## src/rtl/xor_arb_pkg.sv

```systemverilog
`default_nettype none
// ============================================================================
//  Module      : xor_arb_pkg
//  Description : Shared types, constants and the round-robin search helper
//                used by the XOR unit arbiter.
//  Revision    : 1.0 - initial release
// ============================================================================
package xor_arb_pkg;

    typedef enum logic {
        IDLE = 1'b0,
        HOLD = 1'b1
    } state_t;

    localparam int DEFAULT_WIDTH = 32;

    // Largest requester count the helper supports; indices fit in 3 bits.
    localparam int MAX_NREQ = 8;

    // Next grant index: first valid requester scanning upward from last+1,
    // wrapping modulo nreq. Returns last when nothing is valid (callers gate
    // on any_valid). The scan runs downward so the nearest hit wins last.
    function automatic logic [2:0] rr_next(input logic [2:0] last,
                                           input logic [7:0] valid,
                                           input int         nreq);
        logic [2:0] idx;
        int         cand;
        idx = last;
        for (int k = MAX_NREQ; k >= 1; k--) begin
            if (k <= nreq) begin
                cand = (int'(last) + k) % nreq;
                if (valid[cand[2:0]]) begin
                    idx = cand[2:0];
                end
            end
        end
        return idx;
    endfunction

endpackage
`default_nettype wire

```

## src/rtl/rr_picker.sv

```systemverilog
`default_nettype none
// ============================================================================
//  Module      : rr_picker
//  Description : Combinational round-robin selector. Picks the first valid
//                requester after last_grant and reports it one-hot and
//                as an index.
//  Revision    : 1.0 - initial release
// ============================================================================
module rr_picker
    import xor_arb_pkg::*;
#(
    parameter int NREQ = 4,
    parameter int IDW  = $clog2(NREQ)
) (
    input  logic [NREQ-1:0] valid,
    input  logic [IDW-1:0]  last_grant,
    output logic [NREQ-1:0] grant_onehot,
    output logic [IDW-1:0]  grant_idx,
    output logic            any_valid
);

    logic [7:0] w_valid8;
    logic [2:0] w_last3;
    logic [2:0] w_next3;

    assign w_valid8  = 8'(valid);
    assign w_last3   = 3'(last_grant);
    assign w_next3   = rr_next(w_last3, w_valid8, NREQ);
    assign grant_idx = IDW'(w_next3);
    assign any_valid = |valid;

    // One-hot form of the chosen index, empty when nobody is requesting.
    genvar i;
    generate
        for (i = 0; i < NREQ; i++) begin : g_onehot
            assign grant_onehot[i] = any_valid && (grant_idx == IDW'(i));
        end
    endgenerate

endmodule
`default_nettype wire

```

## src/rtl/thirtyTwoBitXor.sv

```systemverilog
`default_nettype none
// ============================================================================
//  Module      : thirtyTwoBitXor
//  Description : Bitwise XOR of two WIDTH-bit operands built from a
//                per-bit generate loop.
//  Revision    : 1.0 - initial release
// ============================================================================
module thirtyTwoBitXor #(
    parameter int WIDTH = 32
) (
    input  logic [WIDTH-1:0] a,
    input  logic [WIDTH-1:0] b,
    output logic [WIDTH-1:0] result
);

    genvar i;
    generate
        for (i = 0; i < WIDTH; i++) begin : g_bit
            assign result[i] = a[i] ^ b[i];
        end
    endgenerate

endmodule
`default_nettype wire

```

## src/rtl/xor_unit_arbiter.sv

```systemverilog
`default_nettype none
// ============================================================================
//  Module      : xor_unit_arbiter
//  Description : Round-robin shares one XOR datapath among NREQ requesters
//                and returns a registered result with id, zero flag and a
//                saturating completed-operation count.
//  Revision    : 1.0 - initial release
// ============================================================================
module xor_unit_arbiter
    import xor_arb_pkg::*;
#(
    parameter int WIDTH = DEFAULT_WIDTH,
    parameter int NREQ  = 4,
    parameter int IDW   = $clog2(NREQ),
    parameter int CNTW  = 16
) (
    input  logic                  clk,
    input  logic                  reset,
    input  logic [NREQ-1:0]       req_valid,
    input  logic [NREQ*WIDTH-1:0] req_a,
    input  logic [NREQ*WIDTH-1:0] req_b,
    output logic [NREQ-1:0]       req_ready,
    output logic                  rsp_valid,
    output logic [WIDTH-1:0]      rsp_data,
    output logic [IDW-1:0]        rsp_id,
    output logic                  rsp_zero,
    input  logic                  rsp_ready,
    output logic [CNTW-1:0]       op_count
);

    state_t           r_state;
    state_t           w_state_next;
    logic [IDW-1:0]   r_last_grant;
    logic [WIDTH-1:0] r_rsp_data;
    logic [IDW-1:0]   r_rsp_id;
    logic             r_rsp_zero;
    logic [CNTW-1:0]  r_op_count;

    logic [NREQ-1:0]  w_grant_onehot;
    logic [IDW-1:0]   w_grant_idx;
    logic             w_any_valid;
    logic             w_accept_ok;
    logic             w_accept;
    logic             w_consume;
    logic [WIDTH-1:0] w_a;
    logic [WIDTH-1:0] w_b;
    logic [WIDTH-1:0] w_xor;

    rr_picker #(
        .NREQ (NREQ),
        .IDW  (IDW)
    ) u_picker (
        .valid        (req_valid),
        .last_grant   (r_last_grant),
        .grant_onehot (w_grant_onehot),
        .grant_idx    (w_grant_idx),
        .any_valid    (w_any_valid)
    );

    // Grant path depends only on valid, state and rsp_ready, never on data.
    assign w_accept_ok = (r_state == IDLE) || ((r_state == HOLD) && rsp_ready);
    assign req_ready   = (!reset && w_accept_ok && w_any_valid) ? w_grant_onehot : '0;
    assign w_accept    = |req_ready;
    assign w_consume   = rsp_valid && rsp_ready;

    // Operand mux steering the winning requester into the shared XOR.
    always_comb begin
        w_a = '0;
        w_b = '0;
        for (int i = 0; i < NREQ; i++) begin
            if (w_grant_idx == IDW'(i)) begin
                w_a = req_a[i*WIDTH +: WIDTH];
                w_b = req_b[i*WIDTH +: WIDTH];
            end
        end
    end

    thirtyTwoBitXor #(
        .WIDTH (WIDTH)
    ) u_xor (
        .a      (w_a),
        .b      (w_b),
        .result (w_xor)
    );

    // State register.
    always_ff @(posedge clk) begin
        if (reset) begin
            r_state <= IDLE;
        end else begin
            r_state <= w_state_next;
        end
    end

    // Next state: a new acceptance always lands in HOLD; a bare consume empties.
    always_comb begin
        w_state_next = r_state;
        if (w_accept) begin
            w_state_next = HOLD;
        end else if (w_consume) begin
            w_state_next = IDLE;
        end
    end

    // Response payload and arbitration pointer, loaded on acceptance only.
    always_ff @(posedge clk) begin
        if (reset) begin
            r_rsp_data   <= '0;
            r_rsp_id     <= '0;
            r_rsp_zero   <= 1'b0;
            r_last_grant <= IDW'(NREQ - 1);
        end else if (w_accept) begin
            r_rsp_data   <= w_xor;
            r_rsp_id     <= w_grant_idx;
            r_rsp_zero   <= (w_xor == '0);
            r_last_grant <= w_grant_idx;
        end
    end

    // Completed-operation counter, sticks at all-ones.
    always_ff @(posedge clk) begin
        if (reset) begin
            r_op_count <= '0;
        end else if (w_consume && (r_op_count != '1)) begin
            r_op_count <= r_op_count + 1'b1;
        end
    end

    assign rsp_valid = (r_state == HOLD);
    assign rsp_data  = r_rsp_data;
    assign rsp_id    = r_rsp_id;
    assign rsp_zero  = r_rsp_zero;
    assign op_count  = r_op_count;

endmodule
`default_nettype wire
```

## config.mk

```make
export PLATFORM = asap7
export DESIGN_NAME = xor_unit_arbiter
export DESIGN_NICKNAME = d
export VERILOG_FILES = /design/src/rtl/xor_arb_pkg.sv /design/src/rtl/rr_picker.sv /design/src/rtl/thirtyTwoBitXor.sv /design/src/rtl/xor_unit_arbiter.sv
export SDC_FILE = /design/constraint.sdc
export NUM_CORES = 1
export LEC_CHECK = 0
export BUFFER_PORTS_ARGS = -buffer_cell BUFx2_ASAP7_75t_R
export CAP_MARGIN = 0
export CORE_MARGIN = 2.5
export CORE_UTILIZATION = 45
export CORNER = BC
export DETAILED_ROUTE_END_ITERATION = 6
export GPL_ROUTABILITY_DRIVEN = 0
export PLACE_DENSITY = 0.88
export SLEW_MARGIN = 20
export SYNTH_ARGS = -nofsm -noshare
export SYNTH_HDL_FRONTEND = slang
export SYNTH_HIERARCHICAL = 1
export SYNTH_MINIMUM_KEEP_SIZE = 0
export SYNTH_SLANG_ARGS = --single-unit
```

## constraint.sdc

```tcl
# times in ps, capacitances in fF
create_clock -name clk -period 480 [get_ports clk]
set_input_delay 120 -clock clk [delete_from_list [all_inputs] [get_ports clk]]
set_output_delay 120 -clock clk [all_outputs]
set_load 5 [all_outputs]
```

==> flow_summary.yaml, run 1 <==
outcome:
  status: "completed"
layout:
  n_fill_cell: 1027
  syn_to_final_growth_pct: 29.3
  layout_commonest_cell: "BUFx2"
  nets: 1378
  final_cell_mix: "BUFx2 (319), INVx1 (190), AO21x1 (113)"
  drive_gt1_share_pct: 54.0
  finalInstanceArea_sq_um: 108
  diodes: 0
min_path:
  hp-class: "reg2reg"
  hold_end: "op_count[13]"
  whs_path_depth: 1
  hp-start: "op_count[13]"
place:
  io_buffer_count: 318
  dp_hpwl_mm: 2.48
  dpl_cell_area_sq_um: 106
yosys:
  synthXorXnorAreaFrac_pct: 7.31
  synth_compound_area_share_pct: 36.8
  synth_comb_area_leader: "compound AO/OA/AOI/OAI gates"
  syn_area_per_cell_sq_um: 0.0995
  synth_cell_types: 29
  synth_area_sq_um: 83.2
  synth_cells: 836
  synth-adder-area-share_pct: 0
  post_synth_and_or_nand_nor_area_fraction_pct: 21.3
  ys_ff_latch: 54
  ys_seq_area_share_pct: 18.9
  ys_warn_count: 34
  syn_nets: 1099
floorplanning:
  io_pins: 319
  die_w_um: 18.6
  die_h_um: 18.6
  core-area_sq_um: 179
  dieArea_sq_um: 346
  initial_core_util_pct: 46.4
  placementRows: 49
critical_path:
  critical_path_class: "in2reg"
  r2r_start: "r_last_grant[1]"
  crit_buf_inv: 3
  cp_top_family: "simple AND/OR/NAND/NOR gates"
  cpMaxStageDelayCell: "OR5x1"
  end_kind: "flip-flop"
  r2r-end: "rsp_zero"
  cp_data_arrival_time_ps: 446
  path_max_fanout: 33
  crit_required_ps: 518
  start_kind: "input port"
  critical_path.cell_chain: "BUFx2 > INVx1 > AO22x1 > AO32x1 > OR2x4 > BUFx6f > AND2x2 > AO21x1 > OA21x2 > XOR2x1 > OR4x1 > OR5x1 > OR4x1 > NOR2x1 > OR2x2"
  crit_top_cell: "OR4x1"
  slowest_delay_ps: 34
  reg2reg_depth: 15
  r2r_slack_ps: 97
clock_tree:
  cts_resized: 0
  htree_levels: 2
  numCtsBuffers: 5
  cts_tree: "done"
  clk_path_buf_depth: 2
  path_clk_slew_ps: 22
  cts_setup_buffers: 0
  cts_root_buf: "BUFx4"
  insertion_delay_ps: 44
  clock-sinks: 54
  cts_hold_buf: 0
detailed_routing:
  route.detailed.drc: 0
  avgRoutedWirePerCell_um: 2.33
  via_per_inst: 6.57
  firstDrtPassIters: 4
  routed_wl_mm: 2.83
  via_count: 7975
  m4RoutedLength_um: 644
  route.m3.wl_mm: 1.05
  drtAntennaViolNets: 0
  drt_iter0_drc: 238
  drt-m2-wl_um: 790
grt:
  grt_pass1_vias: 7445
  grt-ovfl-total: 0
  grt_max_degree: 53
  grt_first_pass_wirelength_mm: 4.05
  grt.total_usage_pct: 9.42
power_and_ir_drop:
  sw_frac_of_total_pct: 37.3
  internal_power_w: 0.000557
  switchingPower_w: 0.000331
  power_w: 0.000888
  powerDensity_nw_per_um2: 8260
  seqPwrFrac_pct: 23.0
  clockPowerShare_pct: 12.7
  vdd_drop_max_mv: 2.21
  p_leak_nw: 69.2
  combPwrFrac_pct: 64.3
run:
  drv_cap: 0
sta:
  drv_slew: 0
  finalCritPeriodShare_pct: 85.0
  setup_viol: 0
  finalHoldViolCount: 0
  setup_tns_ps: 0
  worstMarginPinSlew_ps: 79.7
  grt_setup_unrepaired: "false"
  fmax_mhz: 2450
  skew_ps: 2.72
  fin_crit_ps: 408
  max_slew_margin_pct: 75.1
## worst max-delay path by stage
stage / from / endpoint / depth (start not counted)
2_1_floorplan: req_valid[0] / rsp_zero / 16
3_3_place_gp: req_valid[0] / rsp_zero / 15
3_5_place_dp: req_valid[0] / rsp_zero / 15
4_1_cts: req_valid[0] / rsp_zero / 15
5_1_grt: req_valid[0] / rsp_zero / 15
6_report: req_valid[0] / rsp_zero / 15
## state kept, by name (all words and copies together), names as in the netlist
signal and flops:
rsp_data 32, op_count 16, r_last_grant 2, rsp_id 2
rsp_valid 1, rsp_zero 1
## cells by family (layout without fill, tap and decap cells)
family	after synthesis	count (layout)
AND/OR/NAND/NOR	196	196
flip-flops	54	54
AO/OA/AOI/OAI	298	298
XOR/XNOR	35	35
buffers and inverters	253	533
## stage by stage
stage	instances	worst slack [ps]	util, %	hold slack [ps]
detailed placement	1206	25.0	59.4	45.6
global placement	1206	27.9	59.4	44.9
CTS	1214	77.6	60.0	46.3
floorplan	836	42.2	-	43.3
global route	1214	67.0	60.0	48.5
finish	1214	72.1	60.0	46.5
## synthesized netlist by cell type
cell	instances	share of area [%]
OAI21x1	7	0.98
OR4x1	10	1.2
OA21x2	66	8.1
OR3x1	2	0.21
BUFx3	1	0.11
AND3x1	9	0.95
OA211x2	102	14
AND2x2	75	7.9
OR5x1	7	0.98
AO32x1	2	0.28
BUFx6f	2	0.35
NOR2x2	1	0.18
XOR2x1	32	6.7
AOI211x1	1	0.21
NOR2x1	7	0.74
BUFx2	59	5.2
OR3x2	2	0.25
INVx1	190	10
DFFHQNx1	54	19
INVx4	1	0.11
OR2x2	5	0.53
OR4x2	3	0.42
OR2x4	2	0.28
AO21x1	114	12
XNOR2x2	3	0.58
AOI21x1	3	0.42
OAI22x1	1	0.18
NAND2x1	73	7.7
AO22x1	2	0.32
## metal layers
metal / part of all wire, % / up-vias / track usage, %
M1: - / 3237 / -
M2: 28 / 3871 / 16.1
M3: 37 / 674 / 15.3
M4: 23 / 181 / 9.55
M5: 12 / 6 / 6.49
M6: 0 / 6 / 0
M7: 0 / - / 0
## power groups by stage
stage               Combinational (W)  Clock (W)  Sequential [W]
finish                       0.000571   0.000113        0.000204
global route                 0.000596   0.000118        0.000205
CTS                          0.000574   0.000114        0.000204
detailed placement           0.000574          0        0.000212
global placement             0.000570          0        0.000211
floorplan                    0.000469          0        0.000211
## area by class of cell
| cell class | count | area, sq um | area share [%] |
|---|---|---|---|
| clock buffers | 7 | 1.02 | 0.949 |
| clock inverters | 1 | 0.0729 | 0.0678 |
| inverters | 191 | 8.40 | 7.81 |
| multi-input cells | 529 | 54.4 | 50.6 |
| flip-flops and latches | 54 | 15.7 | 14.6 |
| well taps | 98 | 2.86 | 2.66 |
| repair buffers | 334 | 25.0 | 23.3 |
No activity file was read; power rests on OpenSTA's default activity.
==> run 2, diff against run 1 <==
Clock period 480 ps to 395 ps, I/O delays scaled along.
==> flow_summary.yaml, run 2 (synthesized netlist as in run 1, its figures left out) <==
floorplanning:
  core-area_sq_um: 179
  placementRows: 49
  dieArea_sq_um: 346
  io_pins: 319
  die_w_um: 18.6
  die_h_um: 18.6
  initial_core_util_pct: 46.4
detailed_routing:
  m4RoutedLength_um: 615
  route.detailed.drc: 0
  drt_iter0_drc: 228
  via_per_inst: 6.57
  firstDrtPassIters: 4
  avgRoutedWirePerCell_um: 2.33
  route.m3.wl_mm: 1.10
  drtAntennaViolNets: 0
  via_count: 8238
  drt-m2-wl_um: 857
  routed_wl_mm: 2.92
layout:
  syn_to_final_growth_pct: 33.7
  finalInstanceArea_sq_um: 111
  largest_register_ffs: 32
  diodes: 0
  n_fill_cell: 979
  layout_commonest_cell: "BUFx2"
  final_cell_mix: "BUFx2 (318), INVx1 (189), AO21x1 (113)"
  drive_gt1_share_pct: 55.7
  multi_input_area_sq_um: 54.4
  fin_util_pct: 62.1
  seqCellArea_sq_um: 15.7
  nets: 1418
clock_tree:
  htree_levels: 2
  cts_setup_buffers: 0
  cts_tree: "done"
  insertion_delay_ps: 46
  clk_path_buf_depth: 2
  numCtsBuffers: 5
  path_clk_slew_ps: 25
  cts_root_buf: "BUFx4"
  clock-sinks: 54
grt:
  grt_pass1_vias: 7805
  grt.total_usage_pct: 9.70
  grt_first_pass_wirelength_mm: 4.20
  grt_max_degree: 50
  grt-ovfl-total: 0
sta:
  finalCritPeriodShare_pct: 98.0
  skew_ps: 4.22
  layout_setup_ws_ps: 7.92
  fmax_mhz: 2580
  setup_viol: 0
  finalHoldViolCount: 0
  grt_setup_unrepaired: "false"
  drv_slew: 0
  worstMarginPinSlew_ps: 90.9
  fin_crit_ps: 387
  max_slew_margin_pct: 71.6
critical_path:
  path_max_fanout: 22
  r2r_slack_ps: 25
  end_kind: "flip-flop"
  cp_data_arrival_time_ps: 424
  start_kind: "input port"
  critical_path_class: "in2reg"
  crit_required_ps: 432
power_and_ir_drop:
  p_leak_nw: 72.1
  vdd_drop_max_mv: 3.39
  powerDensity_nw_per_um2: 10300
  power_w: 0.00114
run:
  drv_cap: 0
place:
  dp_hpwl_mm: 2.58
  dpl_cell_area_sq_um: 110
  io_buffer_count: 318
  post-place-ws_ps: -39.9
outcome:
  status: "completed"
min_path:
  hp-class: "reg2reg"
==> run 2: changes by cell type in the layout (fill, tap and decap cells not counted), sizes merged <==
cell,previous run,this run
INV,192,193
BUF,341,380
==> run 2: metal layers <==
| metal | vias to the layer above | global-route usage (%) |
|---|---|---|
| M7 | - | 0 |
| M6 | 6 | 0 |
| M5 | 8 | 6.53 |
| M4 | 180 | 8.93 |
| M3 | 731 | 16.0 |
| M2 | 3998 | 17.2 |
| M1 | 3315 | - |
==> run 2: worst max-delay path, stage by stage <==
cell and delay [ps]:
BUFx2 15, INVx1 12, AO22x1 21, AO32x1 21, OR2x4 30, BUFx3 32, AND2x2 23, AO21x1 16
OA21x2 18, XOR2x1 19, OR4x1 25, OR5x1 34, OR4x1 25, NOR2x1 8, OR2x2 15
==> run 2: final cells by class <==
cell class	instances	area share, %
Inverter	191	7.57
Clock buffer	6	0.668
Multi-Input combinational cell	529	48.9
Sequential cell	54	14.2
Timing Repair Buffer	374	25.9
Tap cell	98	2.57
Clock inverter	2	0.170
==> run 2: where the power goes <==
group	leakage, nW	switching (W)	internal [W]
Sequential	8.72	0.00000708	0.000241
Combinational	62.6	0.000347	0.000424
Clock	0.756	0.0000716	0.0000517
Total	72.1	0.000426	0.000717
==> run 2: path summary, 6_finish.rpt <==
path                   startpoint           end  depth (start not counted)
setup / recovery     req_valid[0]      rsp_zero                         15
hold / removal       op_count[13]  op_count[13]                          1
setup reg to reg  r_last_grant[0]      rsp_zero                         14
hold reg to reg      op_count[13]  op_count[13]                          1
==> run 2: repair_timing <==
item	4_1_cts	5_1_grt
hold buffers	0	0
gates resized for setup	0	5
endpoints found under the setup margin	0	1
==> run 2: metrics by stage <==
step           instances  hold slack [ps]  setup TNS [ps]
2_1_floorplan        836             43.3               0
3_3_place_gp        1246             45.1           -37.4
3_5_place_dp        1246             46.2           -39.9
4_1_cts             1254             47.5               0
5_1_grt             1254             49.5               0
6_report            1254             48.2               0
==> run 3, diff against run 2 <==
Settings changed: BUFFER_PORTS_ARGS -buffer_cell BUFx2_ASAP7_75t_R to unset, DONT_BUFFER_PORTS set to 1, PLACE_DENSITY 0.88 to 0.72.
==> flow_summary.yaml, run 3 (synthesized netlist as in run 1, its figures left out) <==
layout:
  n_fill_cell: 994
  drive_gt1_share_pct: 37.5
  largest_register_ffs: 32
  layout_commonest_cell: "INVx1"
  instances_no_fill: 917
  syn_to_final_growth_pct: 4.10
  final_cell_mix: "INVx1 (189), AO21x1 (113), OA211x2 (102)"
  nets: 1081
  diodes: 0
  seqCellArea_sq_um: 15.7
  multi_input_area_sq_um: 54.4
  finalInstanceArea_sq_um: 86.6
clock_tree:
  clk_path_buf_depth: 2
  cts_root_buf: "BUFx4"
  cts_hold_buf: 0
  cts_tree: "done"
  cts_resized: 0
  insertion_delay_ps: 45
  clock-sinks: 54
  numCtsBuffers: 5
  htree_levels: 2
  path_clk_slew_ps: 23
  cts_setup_buffers: 0
floorplanning:
  die_h_um: 18.6
  io_pins: 319
  placementRows: 49
  initial_core_util_pct: 46.4
  dieArea_sq_um: 346
  core-area_sq_um: 179
  die_w_um: 18.6
run:
  drv_cap: 0
critical_path:
  reg2reg_depth: 15
  start_kind: "input port"
  crit_buf_inv: 2
  slowest_delay_ps: 36
  cpMaxStageDelayCell: "OR5x1"
  cp_top_family: "simple AND/OR/NAND/NOR gates"
  endpoint: "rsp_zero"
  cp_data_arrival_time_ps: 423
  crit_top_cell: "OR4x1"
  cp-startpoint: "req_valid[0]"
  path_max_fanout: 56
  crit_required_ps: 434
  r2r_start: "r_last_grant[1]"
  critical_path.cell_chain: "INVx1 > AO22x1 > AO32x1 > OR2x4 > BUFx24 > AND2x2 > AO21x1 > OA21x2 > XOR2x1 > OR4x1 > OR5x1 > OR4x1 > NOR2x1 > OR2x2"
  critical_path_class: "in2reg"
  r2r_slack_ps: 13
  end_kind: "flip-flop"
  crit_cells: 14
  r2r-end: "rsp_zero"
min_path:
  hp-class: "in2reg"
  hp-start: "reset"
detailed_routing:
  via_per_inst: 7.37
  drtAntennaViolNets: 0
  drt_iter0_drc: 189
  firstDrtPassIters: 3
  avgRoutedWirePerCell_um: 2.86
  via_count: 6761
  route.detailed.drc: 0
  routed_wl_mm: 2.62
sta:
  setup_viol: 0
  skew_ps: 2.96
  max_slew_margin_pct: 67.1
  grt_setup_unrepaired: "false"
  fin_crit_ps: 385
  drv_slew: 0
  fmax_mhz: 2600
  finalCritPeriodShare_pct: 97.4
  finalHoldViolCount: 0
  worstMarginPinSlew_ps: 105
power_and_ir_drop:
  internal_power_w: 0.000635
  seqPwrFrac_pct: 24.2
  combPwrFrac_pct: 63.8
  clockPowerShare_pct: 12.0
  powerDensity_nw_per_um2: 11800
  vdd_drop_max_mv: 3.44
  p_leak_nw: 56.6
  sw_frac_of_total_pct: 38.1
  switchingPower_w: 0.000391
outcome:
  status: "completed"
grt:
  grt_max_degree: 57
  grt.total_usage_pct: 8.65
  grt_util_m3_pct: 13.0
  grt_first_pass_wirelength_mm: 3.68
  m4_usage_pct: 9.28
  gr-usage-m2_pct: 15.1
  grt_pass1_vias: 6286
  grt_busiest_layer: "M2"
  grt-ovfl-total: 0
place:
  dp_hpwl_mm: 2.28
  dpl_cell_area_sq_um: 85.7
  dp.cells: 909
  io_buffer_count: 0
[run 3: per-stage QoR]
stage               total power, W  setup slack (ps)  TNS [ps]  hold WS [ps]  util (%)
floorplan                 0.000847             0.129         0          43.3         -
global placement          0.000913             -24.5     -24.5          44.9      47.8
detailed placement        0.000915             -25.7     -25.7          45.7      47.8
CTS                        0.00103              25.8         0          43.1      48.3
global route               0.00106              2.47         0          42.4      48.3
finish                     0.00103              10.4         0          45.0      48.3
[run 3: power by group through the flow]
stage	clock network, W	registers, W	logic [W]
2_1_floorplan	0	0.000256	0.000591
3_5_place_dp	0	0.000257	0.000658
6_report	0.000123	0.000248	0.000655
4_1_cts	0.000125	0.000248	0.000659
3_3_place_gp	0	0.000257	0.000656
5_1_grt	0.000130	0.000249	0.000686
[run 3: how the worst min path moves through the flow]
stage                   end  slack [ps]  cells past startpoint
2_1_floorplan  op_count[13]          43                      1
6_report       op_count[10]          45                      1
5_1_grt        op_count[10]          42                      1
3_3_place_gp   op_count[13]          45                      1
3_5_place_dp   op_count[13]          46                      1
4_1_cts        op_count[10]          43                      1
[run 3: metal layers]
layer / routed length [um] / part of all wire, %
M2: 769 / 29
M3: 919 / 35
M4: 583 / 22
M5: 348 / 13
M6: 0 / 0
M7: 0 / 0
[run 3: area by class of cell]
class | instances | area share [%]
clock buffer | 6 | 0.858
timing repair buffer | 37 | 4.88
inverter | 191 | 9.73
multi-input combinational | 529 | 62.8
sequential | 54 | 18.2
clock inverter | 2 | 0.219
tap | 98 | 3.30
